--- config.mk ---
export PLATFORM = ihp-sg13g2
export DESIGN_NAME = addsub_seq_ctrl
export DESIGN_NICKNAME = d
export VERILOG_FILES = /design/src/rtl/addsub_seq_pkg.sv /design/src/rtl/addsub_seq_ctrl_addsub.sv /design/src/rtl/addsub_seq_ctrl.sv
export SDC_FILE = /design/constraint.sdc
export NUM_CORES = 1
export LEC_CHECK = 0
export BUFFER_PORTS_ARGS = -buffer_cell sg13g2_buf_4
export CAP_MARGIN = 0
export CORE_UTILIZATION = 51
export DETAILED_ROUTE_END_ITERATION = 8
export GPL_TIMING_DRIVEN = 1
export PLACE_DENSITY = 0.78
export SLEW_MARGIN = 10
export SYNTH_ARGS = -nofsm -noshare
export SYNTH_HDL_FRONTEND = slang
export SYNTH_HIERARCHICAL = 1
export SYNTH_SLANG_ARGS = --single-unit
--- constraint.sdc ---
create_clock -name clk -period 1.67 [get_ports clk]
set_input_delay 0.167 -clock clk [delete_from_list [all_inputs] [get_ports clk]]
set_output_delay 0.167 -clock clk [all_outputs]
set_load 0.05 [all_outputs]
--- src/rtl/addsub_seq_pkg.sv ---
//------------------------------------------------------------------------------
// addsub_seq_pkg : shared types and constants for the nibble-serial add/sub
// Revision: 1.0
//------------------------------------------------------------------------------
`default_nettype none

package addsub_seq_pkg;
   localparam int NIBBLE_W = 4;

   typedef enum logic [1:0] {
      IDLE = 2'd0,
      RUN  = 2'd1,
      DONE = 2'd2
   } seq_state_t;

   localparam logic OP_ADD = 1'b0;
   localparam logic OP_SUB = 1'b1;
endpackage

`default_nettype wire

--- src/rtl/addsub_seq_ctrl_addsub.sv ---
//------------------------------------------------------------------------------
// addsub : combinational 4-bit adder/subtractor with carry/borrow in and out
// Revision: 1.0
//------------------------------------------------------------------------------
`default_nettype none

module addsub
   import addsub_seq_pkg::*;
(
   input  logic [NIBBLE_W-1:0] a,
   input  logic [NIBBLE_W-1:0] b,
   input  logic                xin,
   input  logic                op,
   output logic [NIBBLE_W-1:0] s_d,
   output logic                co_bo
);

   logic [NIBBLE_W:0] w_sum;

   // Bit 4 of the 5-bit difference is set exactly when a < b + xin.
   always_comb begin
      w_sum = '0;
      if (op == OP_SUB)
         w_sum = {1'b0, a} - {1'b0, b} - {{NIBBLE_W{1'b0}}, xin};
      else
         w_sum = {1'b0, a} + {1'b0, b} + {{NIBBLE_W{1'b0}}, xin};
   end

   assign s_d   = w_sum[NIBBLE_W-1:0];
   assign co_bo = w_sum[NIBBLE_W];

endmodule

`default_nettype wire

--- src/rtl/addsub_seq_ctrl.sv ---
//------------------------------------------------------------------------------
// addsub_seq_ctrl : multi-precision add/sub sequencer over one 4-bit addsub.
// Optional signed-overflow output enabled by ADDSUB_SEQ_OVF_EN.
// Revision: 1.0
//------------------------------------------------------------------------------
`default_nettype none

module addsub_seq_ctrl
   import addsub_seq_pkg::*;
#(
   parameter int NIBBLES = 4
) (
   input  logic                          clk,
   input  logic                          rst_n,
   input  logic                          start_valid,
   output logic                          start_ready,
   input  logic                          op_in,
   input  logic [NIBBLES*NIBBLE_W-1:0]   a_in,
   input  logic [NIBBLES*NIBBLE_W-1:0]   b_in,
   output logic                          busy,
   output logic                          res_valid,
   input  logic                          res_ready,
   output logic [NIBBLES*NIBBLE_W-1:0]   res,
`ifdef ADDSUB_SEQ_OVF_EN
   output logic                          ovf,
`endif
   output logic                          co_bo_out
);

   localparam int W     = NIBBLES * NIBBLE_W;
   localparam int IDX_W = (NIBBLES > 1) ? $clog2(NIBBLES) : 1;

   seq_state_t          r_state;
   seq_state_t          w_next_state;
   logic [W-1:0]        r_a;
   logic [W-1:0]        r_b;
   logic                r_op;
   logic                r_carry;
   logic [IDX_W-1:0]    r_idx;
   logic [W-1:0]        w_a_sh;
   logic [W-1:0]        w_b_sh;
   logic [NIBBLE_W-1:0] w_s_d;
   logic                w_co_bo;
   logic                w_last;
   logic                w_accept;

   assign w_a_sh   = r_a >> (32'(r_idx) * NIBBLE_W);
   assign w_b_sh   = r_b >> (32'(r_idx) * NIBBLE_W);
   assign w_last   = (r_idx == IDX_W'(NIBBLES - 1));
   assign w_accept = (r_state == IDLE) && start_valid;

   addsub u_addsub (
      .a     (w_a_sh[NIBBLE_W-1:0]),
      .b     (w_b_sh[NIBBLE_W-1:0]),
      .xin   (r_carry),
      .op    (r_op),
      .s_d   (w_s_d),
      .co_bo (w_co_bo)
   );

   always_ff @(posedge clk) begin
      if (!rst_n)
         r_state <= IDLE;
      else
         r_state <= w_next_state;
   end

   always_comb begin
      w_next_state = r_state;
      start_ready  = 1'b0;
      busy         = 1'b0;
      res_valid    = 1'b0;
      case (r_state)
         IDLE: begin
            start_ready = 1'b1;
            if (start_valid) w_next_state = RUN;
         end
         RUN: begin
            busy = 1'b1;
            if (w_last) w_next_state = DONE;
         end
         DONE: begin
            res_valid = 1'b1;
            if (res_ready) w_next_state = IDLE;
         end
         default: w_next_state = IDLE;
      endcase
   end

   always_ff @(posedge clk) begin
      if (!rst_n) begin
         r_a       <= '0;
         r_b       <= '0;
         r_op      <= OP_ADD;
         r_carry   <= 1'b0;
         r_idx     <= '0;
         res       <= '0;
         co_bo_out <= 1'b0;
      end else if (w_accept) begin
         r_a     <= a_in;
         r_b     <= b_in;
         r_op    <= op_in;
         r_carry <= 1'b0;
         r_idx   <= '0;
         res     <= '0;
      end else if (r_state == RUN) begin
         for (int i = 0; i < NIBBLES; i++) begin
            if (r_idx == IDX_W'(i)) res[i*NIBBLE_W +: NIBBLE_W] <= w_s_d;
         end
         r_carry <= w_co_bo;
         r_idx   <= r_idx + IDX_W'(1);
         if (w_last) co_bo_out <= w_co_bo;
      end
   end

`ifdef ADDSUB_SEQ_OVF_EN
   logic w_a_sgn;
   logic w_b_sgn;
   logic w_r_sgn;
   logic w_ovf;

   // Subtraction overflows when operand signs differ; addition when they match.
   assign w_a_sgn = w_a_sh[NIBBLE_W-1];
   assign w_b_sgn = w_b_sh[NIBBLE_W-1];
   assign w_r_sgn = w_s_d[NIBBLE_W-1];
   assign w_ovf   = (r_op == OP_SUB) ? ((w_a_sgn ^ w_b_sgn) & (w_r_sgn ^ w_a_sgn))
                                     : (~(w_a_sgn ^ w_b_sgn) & (w_r_sgn ^ w_a_sgn));

   always_ff @(posedge clk) begin
      if (!rst_n)
         ovf <= 1'b0;
      else if ((r_state == RUN) && w_last)
         ovf <= w_ovf;
   end
`endif

endmodule

`default_nettype wire

# Word-level counts from Yosys, hierarchy flattened
# Cells that the tools add are included.
classes:
  bitwise: 2
  n_eq_ne: 8
  n_shift: 2
  n_mux: 8
  n_reduce_logical: 10
  addsub: 5
op_table:
  columns: ["cell", "count"]
  rows:
  - [">> shifter 16 x 4 -> 4 bit", 2]
  - ["AND reduction 2 bit", 4]
  - ["equality test 2 bit (second input constant)", 3]
  - ["two-way mux 2 bit", 3]
  - ["!= test 2 bit (second input constant)", 3]
  - ["case mux 2 bit (3 select lines)", 1]
  - ["AND reduction 3 bit", 2]
  - ["adder 4 x 4 -> 5 bit", 1]
  - ["adder 5 x 1 -> 5 bit", 1]
  - ["two-way mux 5 bit", 1]
  - ["subtractor 4 x 4 -> 5 bit", 1]
  - ["subtractor 5 x 1 -> 5 bit", 1]
  - ["equality test 2 x 1 -> 1 bit (second input constant)", 2]
  - ["logical NOT 2 bit", 2]
  - ["two-way mux 1 bit", 3]
  - ["adder 2 x 1 -> 2 bit (second input constant)", 1]
  - ["NOT 1 bit", 2]
  - ["OR reduction 2 bit", 1]
  - ["logical AND 1 bit", 1]
totals:
  wordCells: 46
  output_inout_bits: 20
  register_bits: 55
  input_bits: 37

# Depth between registers and ports, before layout
# Gate-level depths: netlist of run 1.
logic_depth:
  depth_word: 4
  mapped_depth: 11
  mapped_depth_nobuf: 9

# Cells and area by module
# The synthesis of run 1 kept the hierarchy.
modules_own_cells:
  columns: ["module", "cells_each", "n_inst", "area_per_inst_um2", "seq_area_each_um2"]
  rows:
  - ["addsub_seq_ctrl", 270, 1, 4918.8, 2694.4]
  - ["addsub", 51, 1, 542.4, 0.0]

# Least setup slack after synthesis of run 1
# Ideal clock, no wire load.
synth_timing:
  kind: "reg-to-reg"
  from: "register r_idx[1]"
  to: "register co_bo_out"
  path_slack_ps: 31
  arrival_ps: 1513
  path_buffers: 2
  setup_ps: 126
  synth_period_minus_slack_ps: 1639
  required_time_ps: 1544
  stages_incl_launch_ff: 12
  cell_sequence: "dfrbpq_1 -> buf_2 -> buf_2 -> mux4_1 -> a21oi_1 -> or3_1 -> a21oi_2 -> a22oi_1 -> nand2b_1 -> a221oi_1 -> nand4_1 -> a21oi_1"
synth_via:
  elab_chain_cells: 4
  elab_cells_between_ends: 9
  cone_classes: "add/sub (4); eq/ne (1); shift (2); mux (1); reduce/logical (1)"
synth_rtl:
  columns: ["element", "line", "rtl"]
  rows:
  - ["from (decl)", "addsub_seq_ctrl.sv:39", "logic [IDX_W-1:0] r_idx;"]
  - ["from (signal assigned)", "addsub_seq_ctrl.sv:111", "r_idx <= r_idx + IDX_W'(1);"]
  - [">> shifter 16 x 4 -> 4 bit *", "addsub_seq_ctrl.sv:47", "assign w_a_sh = r_a >> (32'(r_idx) * NIBBLE_W);"]
  - ["via w_a_sh[0]", "addsub_seq_ctrl.sv:40", "logic [W-1:0] w_a_sh;"]
  - ["adder 4 x 4 -> 5 bit / subtractor 4 x 4 -> 5 bit (equally long branches)", "addsub_seq_ctrl_addsub.sv:26, addsub_seq_ctrl_addsub.sv:24", null]
  - ["adder 5 x 1 -> 5 bit / subtractor 5 x 1 -> 5 bit (equally long branches)", "addsub_seq_ctrl_addsub.sv:26, addsub_seq_ctrl_addsub.sv:24", null]
  - ["two-way mux 5 bit *", "addsub_seq_ctrl_addsub.sv:23", "if (op == OP_SUB)"]
  - ["via w_co_bo", "addsub_seq_ctrl.sv:43", "logic w_co_bo;"]
  - ["to (signal assigned)", "addsub_seq_ctrl.sv:112", "if (w_last) co_bo_out <= w_co_bo;"]
  - ["to (decl)", "addsub_seq_ctrl.sv:27", "output logic co_bo_out"]
# The timed path passes the listed nets; every way through them passes the cells marked *.
# A chain may end at the register's enable or synchronous reset.

# Worst setup path in the final report of run 1
layout_timing:
  from: "register r_idx[0]"
  to: "register co_bo_out"
# Same word-level chain as after synthesis.

==> impl_metrics.ini, run 1 <==
[run_status]
status = complete, no violations

[timing]
tns_ps = 0
fin_crit_sh_pct = 99.7
final_max_slew_viol_count = 0
setup_viol = 0
fin_crit_ps = 1670
slew_headroom_pct = 85.0
setup_ws_ps = 4.99
rsz0062_at_grt = yes
fmax_mhz = 601
drv_fanout = 0
worstMarginPinSlew_ps = 376
clock_skew_ps = 6.27
finalHoldViolCount = 0

[critical_path]
critPathArrivalTime_ps = 1780
timing.rr.end = co_bo_out
r2r_slack_ps = 5
cp-end-kind = flip-flop
crit_type = flip-flop to flip-flop
crit_path_max_fanout = 3
reg2reg_depth = 11
cp-start-kind = flip-flop
required_ps = 1780
endpoint = co_bo_out
timing.rr.start = r_idx[0]
crit_start = r_idx[0]

[floorplanning]
die_x_um = 138
core_mm2 = 0.0105
initial_core_util_pct = 51.9
rows = 27
die_h_um = 138
ios = 57
dieArea_mm2 = 0.0192
taps = 0

[routing]
drt_iter0_markers = 206
drt_wl_total_um = 11000
first_pass_iters = 4
final_antenna_net_count = 0
drcViolationCount = 0
avgViaCountPerCell = 5.90
vias = 2781
wire_per_inst_um = 23.4

[placed_design]
place_area_mm2 = 0.00669
gp_congestion = 0.507
hpwlAfterDp_um = 8650
portBuffers = 56
pre_cts_slack_ps = -25.8

[grt]
grt_pass1_vias = 2802
antenna_found_initial = 0
grt_pass1_wl_um = 17200
grt_max_degree = 9
grt_overflow = 0
grt_usage_pct = 7.89

[pwr]
pwr-share-clk_pct = 17.6
powerDensity_mw_per_mm2 = 386
seqPwrFrac_pct = 69.2
pwr-share-comb_pct = 13.2
switchingPower_w = 0.000493
swShare_pct = 18.3
ir_drop_v = 0.00540
p_int_w = 0.00220
p_leak_nw = 258
report.power.total_w = 0.00269

[clocking]
clockRootBuffer = buf_4
htree_levels = 3
worstSkewPairLatency_ps = 240
hold_buffers = 0
numCtsBuffers = 9
cts_tree = built
cts.clk_slew.worst_paths_ps = 50
clock_sink_count = 55
ctsLongestPathBuffers = 2

[worst_hold_path]
hold_path_class = primary input to flip-flop

[synth]
synth_compound_area_share_pct = 21.1
ys_ff_latch = 55
yosysWarnings = 4
synth_comb_area_leader = compound AO/OA/AOI/OAI gates
synth_top_area_share_pct = 49.3
yosysTopAreaCell = dfrbpq_1
syn_inst = 321
seq_area_frac_synth_pct = 49.3
syn_area_mm2 = 0.00546
syn_avg_cell_area_um2 = 17.0
synth_area_leaders = dfrbpq_1, o21ai_1, a21oi_1
synth-xor-area-share_pct = 2.39
ys_types = 31
synth-simple-area-share_pct = 14.9
synth_mux_area_share_pct = 5.58

[final_layout]
final_cell_area_mm2 = 0.00699
multi_input_area_mm2 = 0.00242
fillers = 542
n_antenna_cell = 0
regArea_mm2 = 0.00270
nets = 509
syn2layout_area_growth_pct = 27.9
drive_gt1_share_pct = 17.4

[job]
cap_violations = 0
## critical path, cell delays in order, from the launching register on
cell      delay [ps]
dfrbpq_2         230
buf_8             90
buf_1            120
mux4_1           260
nor2b_1          100
and2_1           140
o21ai_1           70
nand2b_1          60
a221oi_1          50
a221oi_1         210
nand4_1          130
a21oi_1           80
## final cells by class
cell class / count / area share (%)
timing repair buffer: 116 / 18.4
inverter: 7 / 0.701
sequential: 55 / 38.6
clock inverter: 1 / 0.0779
tie: 55 / 5.71
clock buffer: 9 / 1.87
multi-input combinational: 228 / 34.7
## cells in the final DEF (no fill, tap or decap), types with 3 or more instances in the layout
cell,netlist,final
nand3_1,42,42
buf_4,5,65
nor2_1,6,5
a21oi_1,56,55
dfrbpq_1,55,54
nor3_1,3,3
a21oi_2,3,4
inv_1,4,4
o21ai_1,58,58
mux4_1,8,8
nand2b_1,9,8
inv_2,2,3
nand2_1,4,4
xnor2_1,7,7
nand4_1,9,9
or2_1,3,3
buf_1,11,56
tiehi,1,55
nor2b_1,5,4
## sequential cells by signal (all words and copies together), names as in the netlist
register   cells
r_carry        1
co_bo_out      1
r_op           1
r_a           16
r_idx          2
r_state        2
res           16
r_b           16
## cells in the mapped netlist, drive strengths merged
library cell / count
nand2b: 9
o21ai: 58
tiehi: 1
nor3: 3
a21oi: 59
nand3: 42
or3: 2
inv: 7
and2: 2
nand4: 9
buf: 30
xor2: 2
mux4: 8
a22oi: 2
nor2: 6
nand2: 4
a221oi: 2
dfrbpq: 55
or2: 3
a21o: 2
and3: 1
xnor2: 7
nor2b: 6
nand3b: 1
## layer usage
layer / track usage, % / routed length [µm] / vias up
Metal5: 0 / 0 / -
Metal2: 20.6 / 5890 / 1230
Metal1: - / - / 1464
Metal3: 12.0 / 4680 / 87
Metal4: 0.0972 / 442 / 0
## kinds of logic after synthesis
| kind of cell | count (synthesis) |
|---|---|
| multiplexers | 8 |
| buffers and inverters | 37 |
| other | 1 |
| AO/OA/AOI/OAI | 123 |
| XOR/XNOR | 9 |
| AND/OR/NAND/NOR | 88 |
| flip-flops | 55 |
## metrics by stage
stage	cells	util [%]	hold WS (ps)
floorplan	375	-	263
CTS	456	65.0	86.9
detailed placement	444	63.5	297
global placement	444	63.5	296
global route	471	66.3	75.3
finish	471	66.3	94.5
## worst min-delay path by stage
stage | end | slack [ps] | cells after the start | startpoint
3_5_place_dp | r_state[0] | 300 | 1 | r_state[1]
3_3_place_gp | r_state[0] | 300 | 1 | r_state[1]
6_report | r_a[12] | 90 | 3 | a_in[12]
2_1_floorplan | r_state[0] | 260 | 1 | r_state[1]
4_1_cts | r_a[10] | 90 | 3 | a_in[10]
5_1_grt | r_b[4] | 80 | 3 | b_in[4]
## power by group through the flow
stage | clock network [W] | registers [W] | logic, W
floorplan | 0 | 0.00188 | 0.000224
global placement | 0 | 0.00189 | 0.000320
detailed placement | 0 | 0.00189 | 0.000326
CTS | 0.000489 | 0.00186 | 0.000331
global route | 0.000537 | 0.00186 | 0.000390
finish | 0.000474 | 0.00186 | 0.000357
## repair_timing
item,in CTS,in global routing
setup buffers,2,15
endpoints found under the setup margin,4,10
pin swaps,2,10
gates cloned,0,0
gates resized for setup,2,6
No activity file was read; power rests on OpenSTA's default activity.
==> inputs of run 2 (changes only) <==
Settings changed: MAX_ROUTING_LAYER set to Metal4.
==> impl_metrics.ini, run 2 (same netlist as run 1, synthesis figures left out) <==
[critical_path]
required_ps = 1780
cp-start-kind = flip-flop
crit_path_max_fanout = 3
critPathArrivalTime_ps = 1850
crit_type = flip-flop to flip-flop
cp-end-kind = flip-flop
r2r_slack_ps = -60
reg2reg_depth = 11
crit_start = r_idx[0]
timing.rr.start = r_idx[0]
timing.rr.end = co_bo_out
endpoint = co_bo_out

[clocking]
cts.clk_slew.worst_paths_ps = 50
ctsLongestPathBuffers = 2
clock_sink_count = 55
worstSkewPairLatency_ps = 240
cts_tree = built
numCtsBuffers = 9
htree_levels = 3
clockRootBuffer = buf_4

[timing]
setup_viol = 1
holdWs_ps = 94.4
worstMarginPinSlew_ps = 357
finalHoldViolCount = 0
fmax_mhz = 577
slew_headroom_pct = 85.8
clock_skew_ps = 5.23
setup_ws_ps = -63.4
fin_crit_sh_pct = 104
drv_fanout = 0
fin_crit_ps = 1730
rsz0062_at_grt = yes
final_max_slew_viol_count = 0

[routing]
dr_wl_metal4_um = 301
drt_wl_total_um = 11100
first_pass_iters = 5
routed-wl-metal3_um = 4740
drcViolationCount = 0
final_antenna_net_count = 0
drt-metal2-wl_um = 6010
wire_per_inst_um = 23.5
drt_iter0_markers = 222
avgViaCountPerCell = 5.93
vias = 2793

[final_layout]
utilization_pct = 66.3
final_cell_area_mm2 = 0.00699
drive_gt1_share_pct = 17.4
largestRegisters = r_a: 16 flops, r_b: 16 flops, res: 16 flops
fin_cells = 471
multi_input_area_mm2 = 0.00242
fillers = 541
nets = 509
syn2layout_area_growth_pct = 27.9
n_antenna_cell = 0
layout_commonest_cell = buf_4
regArea_mm2 = 0.00270
final_cell_mix = buf_4, o21ai_1, buf_1, a21oi_1, tiehi

[job]
cap_violations = 0

[placed_design]
place_area_mm2 = 0.00669
dp_cells = 444
hpwlAfterDp_um = 8650
gp_congestion = 0.629
portBuffers = 56
pre_cts_slack_ps = -25.8

[grt]
grt_overflow = 0
antenna_found_initial = 0
grt_max_degree = 9
grt_pass1_wl_um = 17200
grt_pass1_vias = 2816
grt_usage_pct = 11.0

[floorplanning]
die_h_um = 138
dieArea_mm2 = 0.0192
core_mm2 = 0.0105
die_x_um = 138
ios = 57
taps = 0
initial_core_util_pct = 51.9
rows = 27

[run_status]
violations = setup timing
status = complete, but fails checks

[pwr]
p_leak_nw = 258
powerDensity_mw_per_mm2 = 386
ir_drop_v = 0.00540

[worst_hold_path]
hold_path_class = primary input to flip-flop
[run 2: cell counts in the layout (fill, tap and decap cells not counted)]
No cell type changed its count.
[run 2: timing repair]
| item | in CTS | in global routing |
|---|---|---|
| resized for setup | 2 | 6 |
| endpoints found under the setup margin | 4 | 10 |
| setup buffers | 2 | 15 |
| pin swaps | 2 | 10 |
| hold buffers | 0 | 0 |
[run 2: area by class of cell]
cell class / count / area share (%)
Clock buffer: 9 / 1.87
Clock inverter: 1 / 0.0779
Inverter: 7 / 0.701
Multi-Input combinational cell: 228 / 34.7
Sequential cell: 55 / 38.6
Tie cell: 55 / 5.71
Timing Repair Buffer: 116 / 18.4
[run 2: stage by stage]
step           TNS [ps]  total power (W)
2_1_floorplan         0          0.00211
3_3_place_gp          0          0.00221
4_1_cts               0          0.00268
6_report          -63.4          0.00269
5_1_grt            -471          0.00279
3_5_place_dp      -41.4          0.00221
[run 2: worst max-delay path, stage by stage (launching register included)]
cell and delay [ps]:
dfrbpq_2 230, buf_8 90, buf_1 110, mux4_1 260, nor2b_1 110, and2_1 140
o21ai_1 70, nand2b_1 70, a221oi_1 60, a221oi_1 240, nand4_1 160, a21oi_1 90
[run 2: how the worst min path moves through the flow]
| stage | start | to | slack (ps) | cells past startpoint |
|---|---|---|---|---|
| 4_1_cts | a_in[10] | r_a[10] | 90 | 3 |
| 3_3_place_gp | r_state[1] | r_state[0] | 300 | 1 |
| 6_report | a_in[12] | r_a[12] | 90 | 3 |
| 2_1_floorplan | r_state[1] | r_state[0] | 260 | 1 |
| 3_5_place_dp | r_state[1] | r_state[0] | 300 | 1 |
| 5_1_grt | b_in[4] | r_b[4] | 70 | 3 |
[run 2: per-layer routing]
layer,part of all wire [%],up-vias,track usage [%]
Metal3,43,61,11.9
Metal4,2.7,0,0.0972
Metal1,-,1464,-
Metal5,0,-,-
Metal2,54,1268,20.7
[run 2: power breakdown]
group	switching [W]	total [W]	internal (W)
clock	0.000274	0.000475	0.000201
combinational	0.000195	0.000356	0.000161
sequential	0.0000246	0.00186	0.00184
total	0.000494	0.00269	0.00220
